File: config.mk
export PLATFORM = ihp-sg13g2
export DESIGN_NAME = axi_wr_arbiter
export DESIGN_NICKNAME = d
export VERILOG_FILES = /design/src/rtl/axi_wr_arbiter.sv
export SDC_FILE = /design/constraint.sdc
export NUM_CORES = 1
export LEC_CHECK = 0
export ABC_AREA = 1
export BUFFER_PORTS_ARGS = -buffer_cell sg13g2_buf_2
export CAP_MARGIN = 5
export CORE_UTILIZATION = 50
export DETAILED_ROUTE_END_ITERATION = 6
export HOLD_SLACK_MARGIN = 0.06
export PLACE_DENSITY_LB_ADDON = 0.12
export SKIP_LAST_GASP = 1
export SLEW_MARGIN = 5
export SYNTH_ARGS = -nofsm -noshare
export SYNTH_HDL_FRONTEND = slang
export SYNTH_SLANG_ARGS = --single-unit
export TNS_END_PERCENT = 20
File: constraint.sdc
create_clock -name clk_i -period 1 [get_ports clk_i]
set_input_delay 0.05 -clock clk_i [delete_from_list [all_inputs] [get_ports clk_i]]
set_output_delay 0.05 -clock clk_i [all_outputs]
set_load 0.005 [all_outputs]
File: src/rtl/axi_wr_arbiter.sv
// axi_wr_arbiter: merges two AXI write requesters onto one master port, with AW starvation guard and in-order W routing.
module axi_wr_arbiter #(
   parameter int unsigned MaxWTxns    = 4,
   parameter int unsigned StarveLimit = 8,
   parameter type         aw_chan_t   = logic,
   parameter type         w_chan_t    = logic,
   parameter int unsigned WLastBit    = 0
) (
   input  logic           clk_i,
   input  logic           rst_i,
   input  logic [1:0]     slv_aw_valid_i,
   input  aw_chan_t [1:0] slv_aw_i,
   output logic [1:0]     slv_aw_ready_o,
   input  logic [1:0]     slv_w_valid_i,
   input  w_chan_t [1:0]  slv_w_i,
   output logic [1:0]     slv_w_ready_o,
   output logic           mst_aw_valid_o,
   output aw_chan_t       mst_aw_o,
   input  logic           mst_aw_ready_i,
   output logic           mst_aw_sel_o,
   output logic           mst_w_valid_o,
   output w_chan_t        mst_w_o,
   input  logic           mst_w_ready_i,
   output logic           busy_o
);
   localparam int unsigned PtrW = MaxWTxns > 1 ? $clog2(MaxWTxns) : 1;
   localparam int unsigned CntW = $clog2(MaxWTxns + 1);
   localparam int unsigned WW   = $bits(w_chan_t);
   localparam logic [CntW-1:0] Full    = CntW'(MaxWTxns);
   localparam logic [PtrW-1:0] PtrLast = PtrW'(MaxWTxns - 1);
   localparam logic [7:0]      Limit   = 8'(StarveLimit);

   typedef enum logic {IDLE, HOLD} state_e;

   state_e                r_state, w_state_nxt;
   aw_chan_t              r_aw;
   logic                  r_sel;
   logic [MaxWTxns-1:0]   r_fifo;
   logic [PtrW-1:0]       r_wr, r_rd;
   logic [CntW-1:0]       r_cnt;
   logic [7:0]            r_starve;
   logic                  w_grant, w_sel, w_pop, w_head, w_has_w, w_last;
   logic [WW-1:0]         w_w_bits;

   always_ff @(posedge clk_i) begin
      if (rst_i) r_state <= IDLE;
      else       r_state <= w_state_nxt;
   end

   always_comb begin
      w_state_nxt    = r_state;
      mst_aw_valid_o = 1'b0;
      w_grant        = 1'b0;
      case (r_state)
         IDLE: begin
            w_grant     = |slv_aw_valid_i && r_cnt != Full && !rst_i;
            w_state_nxt = w_grant ? HOLD : IDLE;
         end
         HOLD: begin
            mst_aw_valid_o = !rst_i;
            w_state_nxt    = mst_aw_ready_i ? IDLE : HOLD;
         end
         default: w_state_nxt = IDLE;
      endcase
   end

   // Port 1 wins unless port 0 has waited through StarveLimit port-1 grants.
   assign w_sel          = slv_aw_valid_i[1] && !(r_starve == Limit && slv_aw_valid_i[0]);
   assign slv_aw_ready_o = {w_grant & w_sel, w_grant & !w_sel};
   assign mst_aw_o       = r_aw;
   assign mst_aw_sel_o   = r_sel;

   assign w_head        = r_fifo[r_rd];
   assign w_has_w       = r_cnt != '0 && !rst_i;
   assign mst_w_o       = slv_w_i[w_head];
   assign mst_w_valid_o = w_has_w & slv_w_valid_i[w_head];
   assign slv_w_ready_o = w_has_w ? {w_head & mst_w_ready_i, !w_head & mst_w_ready_i} : 2'b00;
   assign w_w_bits      = mst_w_o;
   assign w_last        = |(w_w_bits & (WW'(1) << WLastBit));
   assign w_pop         = mst_w_valid_o & mst_w_ready_i & w_last;
   assign busy_o        = !rst_i && (r_cnt != '0 || r_state == HOLD);

   always_ff @(posedge clk_i) begin
      if (rst_i) begin
         r_aw     <= '0;
         r_sel    <= 1'b0;
         r_fifo   <= '0;
         r_wr     <= '0;
         r_rd     <= '0;
         r_cnt    <= '0;
         r_starve <= '0;
      end else begin
         if (w_grant) begin
            r_aw         <= slv_aw_i[w_sel];
            r_sel        <= w_sel;
            r_fifo[r_wr] <= w_sel;
            r_wr         <= r_wr == PtrLast ? '0 : r_wr + 1'b1;
            r_starve     <= (!slv_aw_valid_i[0] || !w_sel) ? '0 :
                            r_starve == Limit ? r_starve : r_starve + 1'b1;
         end
         if (w_pop) r_rd <= r_rd == PtrLast ? '0 : r_rd + 1'b1;
         r_cnt <= r_cnt + CntW'(w_grant) - CntW'(w_pop);
      end
   end
endmodule

# --- Word-level counts from Yosys, hierarchy flattened ---
# Cells that the tools add are included.
word_totals:
  regBits: 22
  latchBits: 0
  ramBits: 0
  rom_bits: 0
  in_bits: 12
  out_inout_bits: 10
  word_cells: 69
  memories: 0
classes:
  addsub: 5
  multipliers: 0
  div: 0
  order_cmp: 5
  n_eq_ne: 5
  shifts: 0
  muxes: 21
  bitwise_logic: 8
  n_reduce_logical: 17
ops:
  columns: ["cell", "count"]
  rows:
  - ["two-way mux 8 bit", 2]
  - ["two-way mux 1 bit", 12]
  - ["adder 8 x 1 -> 8 bit, second input constant", 1]
  - ["equality test 8 x 4 -> 1 bit, second input constant", 1]
  - ["AND 1 bit", 7]
  - ["logical AND 1 bit", 7]
  - ["< comparator 2 x 3 -> 1 bit, second input constant", 2]
  - ["two-way mux 2 bit", 3]
  - ["logical NOT 1 bit", 5]
  - ["adder 2 x 1 -> 2 bit, second input constant", 2]
  - ["bitwise mux 4 bit", 1]
  - ["equality test 2 bit, second input constant", 2]
  - ["< comparator 1 x 2 -> 1 bit, second input constant", 2]
  - ["adder 3 x 1 -> 3 bit", 1]
  - ["inequality test 3 bit, second input constant", 1]
  - ["nonzero test 3 bit", 1]
  - ["subtractor 3 x 1 -> 3 bit", 1]
  - ["binary-select mux 1 bit (select 2 bit)", 1]
  - ["demux 1 bit (select 2 bit)", 1]
  - [">= comparator 2 x 1 -> 1 bit, second input constant", 1]
  - ["logical OR 1 bit", 2]
  - ["inequality test 2 x 1 -> 1 bit, second input constant", 1]
  - ["case mux 1 bit (2 select lines)", 1]
  - ["AND reduction 2 bit", 1]
  - ["other kinds (2)", 2]

# --- Logic depth before layout (Yosys ltp) ---
# Gate-level depths: netlist of run 1.
logic_depth:
  word_depth: 8
  depth_mapped: 13
  ltp_nobuf: 13

# --- Worst setup path before layout of run 1 ---
# No wires, ideal clock.
synth_timing:
  kind: "register to register"
  start: "reg r_rd[0]"
  end: "reg r_cnt[1]"
  setup_ps: 121
  arrival_ps: 976
  required_ps: 879
  slack_ps: -96
  stages_incl_launch_ff: 13
  n_path_buf: 0
  period_less_slack_ps: 1096
  cell_sequence: "dfrbpq_1 > inv_4 > nand2_2 > nand3_1 > nand2_2 > nand2_2 > nand2_2 > nand2_2 > nor2_2 > nand2_2 > xnor2_1 > xnor2_1 > nor2_1"
synth_via:
  word_cells_on_any_way: 10
  classes_between: "add/sub: 1; mux: 6; bitwise: 3"
synth_lines:
  columns: ["element", "line", "source"]
  rows:
  - ["start, declared", "39", "logic [PtrW-1:0] r_wr, r_rd;"]
  - ["start signal, assigned", "101", "if (w_pop) r_rd <= r_rd == PtrLast ? '0 : r_rd + 1'b1;"]
  - ["binary-select mux 1 bit (select 2 bit)", "73", "assign w_head = r_fifo[r_rd];"]
  - ["two-way mux 1 bit (implied by the code)", "73", null]
  - ["two-way mux 1 bit (implied by the code) (2 in series)", "75", "assign mst_w_o = slv_w_i[w_head];"]
  - ["net mst_w_o", "22", "output w_chan_t mst_w_o,"]
  - ["AND 1 bit", "80", "assign w_pop = mst_w_valid_o & mst_w_ready_i & w_last;"]
  - ["subtractor 3 x 1 -> 3 bit", "102", "r_cnt <= r_cnt + CntW'(w_grant) - CntW'(w_pop);"]
  - ["end signal, assigned", "102", null]
  - ["end, declared", "40", "logic [CntW-1:0] r_cnt;"]
# The timed path passes the listed nets, and every way through them passes these cells. The select of a mux whose other input is x is not followed.
# A chain may end at the register's enable or synchronous reset.

# --- Worst setup path after layout of run 1 ---
layout_timing:
  start: "reg r_rd[0]"
  end: "reg r_cnt[1]"
layout_via:
  elab_chain_cells: 8
  word_cells_on_any_way: 10
  classes_between: "add/sub: 1; mux: 6; bitwise: 3"
layout_rtl:
  columns: ["element", "line", "source"]
  rows:
  - ["binary-select mux 1 bit (select 2 bit) (*)", "73", null]
  - ["two-way mux 1 bit (implied by the code) (*)", "73", null]
  - ["two-way mux 1 bit (implied by the code) (2 in series)", "76", "assign mst_w_valid_o = w_has_w & slv_w_valid_i[w_head];"]
  - ["AND 1 bit", "76", null]
  - ["AND 1 bit", "80", null]
  - ["AND 1 bit (*)", "80", null]
  - ["subtractor 3 x 1 -> 3 bit (*)", "102", null]
# Mark *: on every way between the ends. The rest lies on a longest branch, timed or not. The select of a mux whose other input is x is not followed.

==> results of run 1 <==
## cell usage after synthesis (all sizes together) (2+ instances only)
cell and count:
buf 2, o21ai 10, nand2 28, nand3 11
a21oi 6, nor3 15, nand2b 2, inv 20
nor2 28, nor2b 6, xnor2 2, dfrbpq 22
## metal layers
layer	track usage, %	up-vias	wire length (µm)
Metal5	0	-	0
Metal2	18.22	559	2683
Metal1	-	712	-
Metal3	8.706	47	1778
Metal4	0.1879	0	215
## power by group
| part | internal [mW] | switching [mW] |
|---|---|---|
| Clock | 0.106 | 0.186 |
| Combinational | 0.140 | 0.166 |
| Sequential | 1.24 | 0.0180 |
## through the flow
step	TNS [ps]	cell area, µm²	std cells
after global routing	-5229	3110	263
after CTS	-2169	3104	265
after detailed placement	-1072	2885	243
after floorplan	-182.3	2380	178
after global placement	-498.7	2885	243
final	-2282	3110	263
## how the worst max path moves through the flow
stage | to | slack (ps) | startpoint
after CTS | r_cnt[2] | -200 | r_rd[0]
after floorplan | r_cnt[1] | -80 | r_rd[0]
after global placement | r_cnt[0] | -150 | r_rd[0]
final | r_cnt[1] | -230 | r_rd[0]
after detailed placement | r_cnt[0] | -210 | r_rd[0]
after global routing | r_cnt[1] | -330 | r_rd[0]
## worst min-delay path, cell delays in order
cell	delay, ps
sg13g2_buf_2	90
sg13g2_inv_4	40
sg13g2_o21ai_1	40
sg13g2_nor2b_1	30
## flip-flops by register name, summed over array words and instances, names as in the netlist
register / flops
mst_aw_o: 1
mst_aw_sel_o: 1
r_cnt: 3
r_fifo: 4
r_rd: 2
r_starve: 8
r_state: 1
r_wr: 2
## area by class of cell
class	count	area (µm²)	area share (%)
multi-input cells	112	1031	33.14
tie cells	22	159.7	5.134
clock buffers	5	45.36	1.459
flip-flops and latches	22	1081	34.77
repair buffers	80	658.6	21.18
inverters	20	123.4	3.967
clock inverters	2	10.89	0.3501
## logic make-up (layout without fill, tap and decap cells)
logic type,Yosys count,count (layout)
flops,22,22
compound gates,18,18
other cells,1,22
simple gates,92,92
buf+inv,22,107
xor+xnor,2,2
## what timing repair did
action | in CTS | in global routing
hold buffers | 3 | 0
setup buffers | 12 | 0
endpoints found under the hold margin | 3 | 0
endpoints found under the setup margin | 26 | 28
resized for setup | 3 | 5
pin swaps | 4 | 3
==> run summary, run 1 <==
The flow ran to the end, but the final reports show violations. The detailed-placement wirelength estimate came out at roughly 3600 µm. In this run the most critical hold path is launched from rst_i. The total number of clock tree sinks came out at 22. The critical path goes through inv_4, nand2_1, nand3_1, nand2_2, nand2_2, nand2_2, nand2_2, nor2_2, nand2_2, xnor2_1, xnor2_1, nor2_1. In the routed design, unresolved DRC markers number 0. The instance count along the most critical hold path came out at 4. The largest individual stage delay along the critical path comes from the cell sg13g2_dfrbpq_2.

Leaving out fill and tap cells, the most frequent cells in the layout are sg13g2_buf_1 (52), sg13g2_buf_2 (29), sg13g2_nor2_1 (24), sg13g2_tiehi (22), sg13g2_dfrbpq_1 (20). The clock latency on the worst-skew pair is approximately 200 ps. STA classifies the critical path endpoint as a flip-flop.

Setup repair after global routing could not meet its margin everywhere. After layout, the worst path uses 122.9% of the clock period. The die is between 100 and 150 µm tall. TritonCTS created 5 clock buffers.

For hold timing, the worst endpoint is r_cnt[0]. The number of tap instances came out at 0. The pin count of the biggest net entering global routing is 8. The tree is rooted in a sg13g2_buf_2. The relative slew slack is between 90 and 100%.

The number of max-fanout violations in the final report came out at 0. In this run the mean area of a mapped cell was roughly 14 µm². Fill cells in the final layout number 215.

The synthesized-area fraction occupied by ao, oa, aoi and oai cells is between 7 and 8%. The synthesis warning total came out at 1. The worst setup path is launched from a flip-flop. The clock transition at the register clock pins on the worst setup and hold paths after CTS came out at ~70 ps. The combinational family with the most area after synthesis is simple AND/OR/NAND/NOR gates. The setup slack after layout is -228.7 ps. The cell family contributing the most delay on the critical path is simple AND/OR/NAND/NOR gates. VDD sags by at most 7741 µV.

TritonCTS built the clock tree. Setup violations remaining at the end of the flow were counted as 25. The final-report max-slew violation count is 0. The die extent in x is just over 100 µm.

The final layout contains 275 nets. The pin slew with the least headroom to its limit is roughly 180 ps. In the final layout, the share of cells above drive strength 1 is 22.05%. The top cell type by total area after synthesis is sg13g2_dfrbpq_1.

The fraction of post-synthesis cell area in the top cell type by area is roughly 48%. The number of antenna violations at the first check in global routing came out at 0. The synthesized netlist occupies a cell area of 2226 µm².

The area growth from synthesis to layout is 39.69%. The count of cell instances traversed by the critical path is 12. The library cell appearing most often on the critical path is sg13g2_nand2_2.

The global route total overflow is 0. Once the floorplan was initialized, standard cells occupied between 50% and 60% of the core. The final setup skew came out at a little over 8 ps. The global-route wire length before repair is around 7400 µm.

The combined buffer and inverter count along the critical path is 1. The final hold violation count is 0. The count of port buffers added during placement is 21. The first-pass iteration count of the detailed router is 4. The distinct cell type count after synthesis is 24. The via density per instance is about 5. The standard-cell row count came out at 17. The violation count after the first detailed-route iteration is 97. The final reports fail on negative setup slack. The global routing usage summed across all routing layers is between 6 and 7%.

Across the run, the number of max-cap violations was 0. The floorplan step defined a die boundary enclosing between 10000 and 15000 µm². The largest fanout on the critical path is 4.

Once detail routing completed, the nets flagged for antenna violations numbered 0. The library cell used most frequently in the layout, excluding fill and tap cells, is sg13g2_buf_1. For this design the static power due to leakage is ~86 nW. The weighted congestion at the end of routability-driven global placement is between 0.5 and 0.6. The synthesized-area fraction occupied by and/or/nand/nor cells is approximately 36%. The maximum number of buffers from clock root to sink is 2. Multiplexer cells account for 0% of the synthesized area.

The floorplan step defined a core boundary enclosing between 4000 and 5000 µm². The fraction of the core area covered by cells at the end of the flow came out at 73.06%. The worst reg2reg path depth is 12. The smallest clock period supported by the final layout is computed as 1229 ps. The post-synthesis xor/xnor area fraction is ~1.3%.

The power density over the cells came out at 596.4 nW/µm². The biggest cell delay along the critical path is approximately 230 ps. Summed over all layers, the routed wires come to ~4700 µm.

The startpoint identified for the worst register-to-register timing path is r_rd[0]. The mean routed wirelength per cell came out at 17.78 µm. Static timing analysis puts the maximum clock frequency at ~800 MHz. Sorting the synthesized cells by area gives the leading types as sg13g2_dfrbpq_1 (48%), sg13g2_nor2_1 (8.8%), sg13g2_nand2_2 (6.4%).

For this run, the register share of the synthesized area comes to between 40% and 50%. The data required time of the worst path is around 1100 ps. The synthesized instance count is about 160. The worst register-to-register path ends at r_cnt[1]. The I/O pin total is 22. On the final layout, the worst hold slack is ~84 ps. The completed layout was analyzed and its total power is between 1.5 and 2 mW.

The number of H-tree levels is 2. The count of inserted antenna diode cells is 0. Prior to clock tree synthesis, the placed netlist has a worst setup slack of -213.6 ps. The synthesized flop and latch total came out at 22.

The via count of the first global-routing pass came to 1247. The path type of the worst setup path is reg2reg. The worst hold path class is in2reg. The arrival time of the worst setup path came out at around 1300 ps. Among all flip-flop cells after synthesis, the most frequent one is sg13g2_dfrbpq_1.

For this block, the via count after detailed routing is about 1300. Across all register-to-register paths, the minimum setup slack is -230 ps.
No activity file was read; power rests on OpenSTA's default activity.
==> run 2: changes to the inputs <==
CELL_PAD_IN_SITES_DETAIL_PLACEMENT = 0   (was unset)
CELL_PAD_IN_SITES_GLOBAL_PLACEMENT = 2   (was unset)
CORE_UTILIZATION = 32   (was 50)
==> run 2 against run 1 <==
Against the previous run:
- the run still ends with negative setup slack unresolved
- worst setup slack gained 48 ps
- utilization shrank 26 points
- first-iteration DRC count shrank 64%
- critical path type unchanged
- largest power group unchanged
- highest routed layer unchanged
==> run summary, run 2 (synthesized netlist as in run 1, its figures left out) <==
The I/O pin total came out at 22. The via count of the first global-routing pass is around 1300. The area of the core came out at between 6000 and 7000 µm². The total number of clock tree sinks is 22.

The library cell used most frequently in the layout, excluding fill and tap cells, is sg13g2_buf_1. The worst hold-check slack is between 70 and 80 ps. The final-report max-slew violation count was 0.

Measured along the y axis, the die boundary spans 118.4 µm. The number of H-tree levels came out at 2. The die is between 100 and 150 µm wide. The number of tap instances came out at 0. Power spread over the standard cell area amounts to between 600 and 700 nW/µm².

The count of inserted antenna diode cells is 0. The total Metal3 wirelength after detailed routing is 2126 µm. The largest registers in the layout are r_starve (8), r_fifo (4), r_cnt (3). The clock period minus worst slack came out at about 1200 ps.

The number of antenna violations at the first check in global routing is 0. The post-layout instance area came out at between 3000 and 4000 µm². The final setup skew is about 2.8 ps. Compared with the post-synthesis result, the final layout area differs by 39.69%. The global route total overflow is 0.

By startpoint and endpoint, the worst setup path is classified as reg2reg. r_starve holds more flip-flops than any other register. In this run the tightest slew margin relative to its limit is between 90 and 100%. The run finished, with violations left. The worst path uses 118.1% of the clock period. After detailed routing, the Metal4 layer carries approximately 12 µm of wire. The total of fill cells in the finished design came out at between 400 and 500. The clock transition at the register clock pins on the worst setup and hold paths after CTS is around 50 ps. The number of max-fanout violations in the final report is 0. The worst ir drop on vdd came out at ~2900 µV. Along the worst path, the maximum fanout reaches 4. The detailed router used layers up to and including Metal4. The effective utilization at floorplan is between 30% and 40%. Detailed placement finished with a half-perimeter wire length of approximately 3400 µm. The buffer type at the clock tree root is sg13g2_buf_4. The residual antenna-violating net count after detailed routing came out at 0. After detailed placement, the total cell area comes to approximately 3000 µm². The total wire length is approximately 4200 µm. The count of port buffers added during placement came out at 21. The CTS tree is done.

After detailed routing, the average wire length per cell comes to roughly 16 µm. The total die area came out at 14020 µm². The first TritonRoute pass finished after 4 iterations. The worst setup path is launched from a flip-flop.

The total routed wire length on the Metal2 layer came out at between 2000 and 2500 µm. The clock passes through at most 2 buffers. The min-delay analysis places its worst path in the category in2reg. Across all setup checks in the final design, the least slack found is -180.6 ps.

In the final design database the tool counted 275 nets. The achievable frequency came out at between 800 and 900 MHz. Across the run, the number of max-cap violations was 0.

The clock latency on the worst-skew pair is 190 ps. Global routing used 4.430% of the available tracks. The number of failing setup endpoints in the final timing report is 20. The pre-CTS worst setup slack is -183.3 ps. The fraction of layout instances using a drive strength above 1 is a little over a fifth. The pin count of the biggest net entering global routing is 9. The final hold violation count was 0. The worst setup path is captured at a flip-flop. Leaving out fill and tap cells, the most frequent cells in the layout are sg13g2_buf_1 (55), sg13g2_nor2_1 (26), sg13g2_buf_2 (23), sg13g2_tiehi (22), sg13g2_dfrbpq_1 (21).

The pin slew with the least headroom to its limit came out at between 150 and 200 ps. Data on the critical path arrives at its endpoint at 1250 ps. The congestion estimate from routability-driven global placement came to 0.5240. After detailed routing, the number of remaining DRC violations is 0. The via density per instance came out at 4.662. In this run the static leakage power is roughly 220 nW. The checks that failed: negative setup slack. The global-route wire length before repair is ~7000 µm.

The flip-flop count of the largest register, all copies and words added is 8. For the worst setup path, the data required time is 1070 ps. The total number of vias came out at about 1200. The detailed router finished its first iteration with 35 violations. The standard-cell row count is 21. Setup repair after global routing could not meet its margin everywhere. The number of CTS-inserted buffers came out at 5.
## run 2: cell count changes in the layout (fill, tap and decap cells not counted)
cell                  previous run  this run
sg13g2_buf_1                    52        55
sg13g2_buf_2                    29        23
sg13g2_buf_4                     1         6
sg13g2_dfrbpq_1                 20        21
sg13g2_dfrbpq_2                  2         1
sg13g2_dlygate4sd3_1             3         1
sg13g2_inv_1                    18        17
sg13g2_inv_2                     2         3
sg13g2_nor2_1                   24        26
sg13g2_nor2_2                    4         2
## run 2: metrics by stage
stage	total power [mW]	TNS, ps	utilization, %	instances
4_1_cts	1.954	-1852	46.63	259
5_1_grt	2.033	-4906	47.18	263
3_3_place_gp	1.545	-1245	44.21	247
6_report	1.937	-1723	47.18	263
3_5_place_dp	1.551	-1731	44.21	247
2_1_floorplan	1.426	-182.3	-	178
## run 2: report_power, final
| part | internal [mW] | switching (mW) |
|---|---|---|
| logic | 0.129 | 0.151 |
| clock network | 0.191 | 0.204 |
| registers | 1.24 | 0.0172 |
| total | 1.56 | 0.372 |
## run 2: cell type report
cell class / instances / area (µm²) / area share, %
Sequential cell: 22 / 1080 / 34.71
Multi-Input combinational cell: 112 / 1023 / 32.91
Timing Repair Buffer: 80 / 638.7 / 20.54
Tie cell: 22 / 159.7 / 5.134
Inverter: 20 / 125.2 / 4.026
Clock buffer: 5 / 72.58 / 2.334
Clock inverter: 2 / 10.89 / 0.3501
## run 2: what timing repair did
item,CTS,global route
pin swaps,2,5
endpoints found under the hold margin,1,0
hold buffers,1,0
setup buffers,4,5
resized for setup,4,2
setup endpoints to repair,25,28
## run 2: worst paths after layout
kind | slack, ps | to | cells past startpoint | startpoint
min | 70 | r_cnt[2] | 4 | rst_i
max | -180 | r_cnt[2] | 13 | r_rd[0]
min reg2reg | 330 | r_starve[6] | 2 | r_starve[6]
max reg2reg | -180 | r_cnt[2] | 13 | r_rd[0]
## run 2: routing by layer
metal,track usage (%),vias to the layer above
Metal4,0,0
Metal5,0,-
Metal3,8.220,6
Metal2,9.621,503
Metal1,-,717
## run 2: worst max-delay path, stage by stage (launching register included)
cell and delay, ps:
sg13g2_dfrbpq_2 210, sg13g2_inv_4 30, sg13g2_nand2_2 30, sg13g2_nand3_1 130, sg13g2_buf_1 100, sg13g2_nand3_1 50
sg13g2_nand2_2 60, sg13g2_nand3_1 40, sg13g2_buf_4 100, sg13g2_nand3_1 80, sg13g2_nand2_2 50, sg13g2_nand2_1 60
sg13g2_nand2b_2 30, sg13g2_nor2b_1 80
==> run 3: changes to the inputs <==
CELL_PAD_IN_SITES_DETAIL_PLACEMENT = 1   (was 0)
CELL_PAD_IN_SITES_GLOBAL_PLACEMENT = 1   (was 2)
CORE_UTILIZATION = 39   (was 32)
==> run 3 against run 2 <==
Against the previous run:
- the flow still finishes with violations (negative setup slack)
- critical path depth increased by 1
- final cell count increased by 1.9%
- register-to-register slack got worse by 110 ps
- clock skew about the same
- clock-buffer cell count unchanged
- first-iteration DRC count increased to 2.6 times the previous value
- utilization increased by 11 points
- non-clock buffer count increased by 5
- sequential cell count unchanged
==> run summary, run 3 (synthesized netlist as in run 1, its figures left out) <==
The flow ran to the end, but the final reports show violations. The checks that failed: negative setup slack. The critical path is of the reg2reg type. The signal on the critical path passes through inv_4, nand2_2, nand3_1, buf_1, buf_1, nand3_1, nand2_2, nand3_1, buf_4, nand3_1, nand2_2, nand2_2, nand2b_2, nor2b_1. The count of port buffers added during placement is 21. The maximum number of buffers from clock root to sink came out at 2. The final hold violation count was 0. The clock transition at the register clock pins on the worst setup and hold paths after CTS is around 50 ps.

The number of failing setup endpoints in the final timing report is 26. The final period utilization came out at 128.6%. The worst hold path belongs to the class in2reg. The largest registers in the layout are r_starve (8), r_fifo (4), r_cnt (3). The library cell used most frequently in the layout, excluding fill and tap cells, is sg13g2_buf_1. Global routing finished with a remaining overflow of 0.

The fraction of the core area covered by cells at the end of the flow is slightly below 60%. The data required time of the worst path came out at 1080 ps. The leakage power of the design came out at about 120 nW. STA classifies the critical path startpoint as a flip-flop.

The achievable frequency came out at between 700 and 800 MHz. The number of antenna violations at the first check in global routing is 0. The first-pass iteration count of the detailed router is 4. The count of inserted antenna diode cells came out at 0. The area of the core is 5378 µm². The flip-flop count of the largest register, all copies and words added is 8.

The register with the most flip-flops in the final layout is r_starve. The setup slack after layout is -285.9 ps. The area growth from synthesis to layout came out at 41.73%. The final setup skew is between 3 and 4 ps. The die extent in x is roughly 110 µm. The global-route wire length before repair came out at just over 9000 µm. The fraction of layout instances using a drive strength above 1 is between 20% and 30%. The final net count is 280. The layer flagged by global routing as most heavily used is Metal2.

The worst ir drop on vdd came out at roughly 6200 µV. The clock latency on the worst-skew pair came out at around 190 ps. Across every metal layer, demand over resource in global routing totals approximately 6.7%. The via density per instance came out at between 5 and 6. The number of CTS-inserted buffers is 5.

The max-cap violation count is 0. The tree is rooted in a sg13g2_buf_4. The top cell types in the final layout, fill and taps aside, are sg13g2_buf_1 (59), sg13g2_nor2_1 (25), sg13g2_buf_2 (23), sg13g2_tiehi (22), sg13g2_dfrbpq_1 (21). The violation count after the first detailed-route iteration is 91. Setup total negative slack on the finished layout was measured at -3860 ps. The post-layout instance area is 3155 µm².

The biggest cell delay along the critical path is 230 ps. The via count of the first global-routing pass is around 1500. The number of H-tree levels came out at 2. The arrival time of the worst setup path came out at approximately 1400 ps. The clock period minus worst slack came out at between 1000 and 1500 ps. The number of max-fanout violations in the final report came out at 0. The cell area reported after detailed placement is 2936 µm². Entering global routing, the biggest net connects 9 pins. Setup repair after global routing could not meet its margin everywhere. Row generation in the floorplan step produced 19 rows.

Dividing the detail-routed wire length by the instance count gives a little over 20 µm. For this floorplan the total number of well-tap instances is 0. The detailed router placed 1364 vias in this run. The pin slew with the least headroom to its limit is 206.3 ps.

The final-report max-slew violation count was 0. The relative slew slack came out at between 90% and 100%. For this design, the slowest cell found on the critical path is sg13g2_dfrbpq_2. The total number of clock tree sinks is 22.

STA classifies the critical path endpoint as a flip-flop. For this run, global-route usage on Metal4 was measured as less than 1%. The weighted congestion at the end of routability-driven global placement came out at about 0.50. The global routing Metal2 resource utilization is around a fifth. The number of design rule violations left after detail routing came out at 0.

The total wire length came out at roughly 5400 µm. The global routing Metal3 resource utilization came out at approximately 9%. The pre-CTS worst setup slack came out at -189.3 ps. The total die area is roughly 12000 µm². In this run the worst path has a maximum fanout of 4. TritonCTS built the clock tree. The power density over the cells is ~620 nW/µm². From bottom edge to top edge, the die measures 110.6 µm.

The residual antenna-violating net count after detailed routing came out at 0. The detailed-placement wirelength estimate came out at 4260 µm. The I/O pin total is 22. The total of fill cells in the finished design is ~430.

The effective utilization at floorplan is 41.40%. The worst hold-check slack is roughly 83 ps. In this run the register-to-register setup slack is -290 ps.
==> run 3: changes by cell type in the layout (fill, tap and decap cells not counted), sizes merged <==
cell  delta
buf      +5
==> run 3: path summary, 6_finish.rpt <==
path | startpoint | cells after the start | endpoint
worst min register to register | r_starve[6] | 2 | r_starve[6]
worst min-delay path | slv_aw_i[0] | 3 | mst_aw_o
worst max-delay path | r_rd[0] | 14 | r_cnt[2]
worst max register to register | r_rd[0] | 14 | r_cnt[2]
==> run 3: repair_timing <==
item	CTS	global route
setup buffers	10	3
resized for setup	4	2
setup endpoints to repair	27	28
pin swaps	4	2
hold buffers	1	0
endpoints found under the hold margin	1	0
==> run 3: final cells by class <==
type | count | area, µm² | area share [%]
Multi-Input combinational cell | 112 | 1029 | 32.60
Clock buffer | 5 | 72.58 | 2.300
Timing Repair Buffer | 85 | 682.2 | 21.62
Clock inverter | 2 | 10.89 | 0.3450
Tie cell | 22 | 159.7 | 5.060
Inverter | 20 | 121.6 | 3.853
Sequential cell | 22 | 1080 | 34.22
==> run 3: power breakdown <==
part           switching (mW)  internal [mW]
Combinational           0.165          0.131
Sequential             0.0191           1.25
Clock                   0.205          0.190
Total                   0.389           1.57
==> run 3: critical path, delay by kind of cell (launching register included) <==
family / cells / cell delay [ps]
buffers and inverters: 4 / 340
AND/OR/NAND/NOR: 10 / 600
flip-flops: 1 / 230
==> run 3: through the flow <==
| stage | cells | total power, mW |
|---|---|---|
| 4_1_cts | 267 | 1.964 |
| 2_1_floorplan | 178 | 1.426 |
| 5_1_grt | 268 | 2.050 |
| 3_3_place_gp | 249 | 1.541 |
| 3_5_place_dp | 249 | 1.554 |
| 6_report | 268 | 1.956 |
==> run 3: metal layers <==
layer   part of all wire, %  wire length (µm)
Metal3                   38              2062
Metal2                   61              3285
Metal4                  1.0                55
Metal5                    0                 0
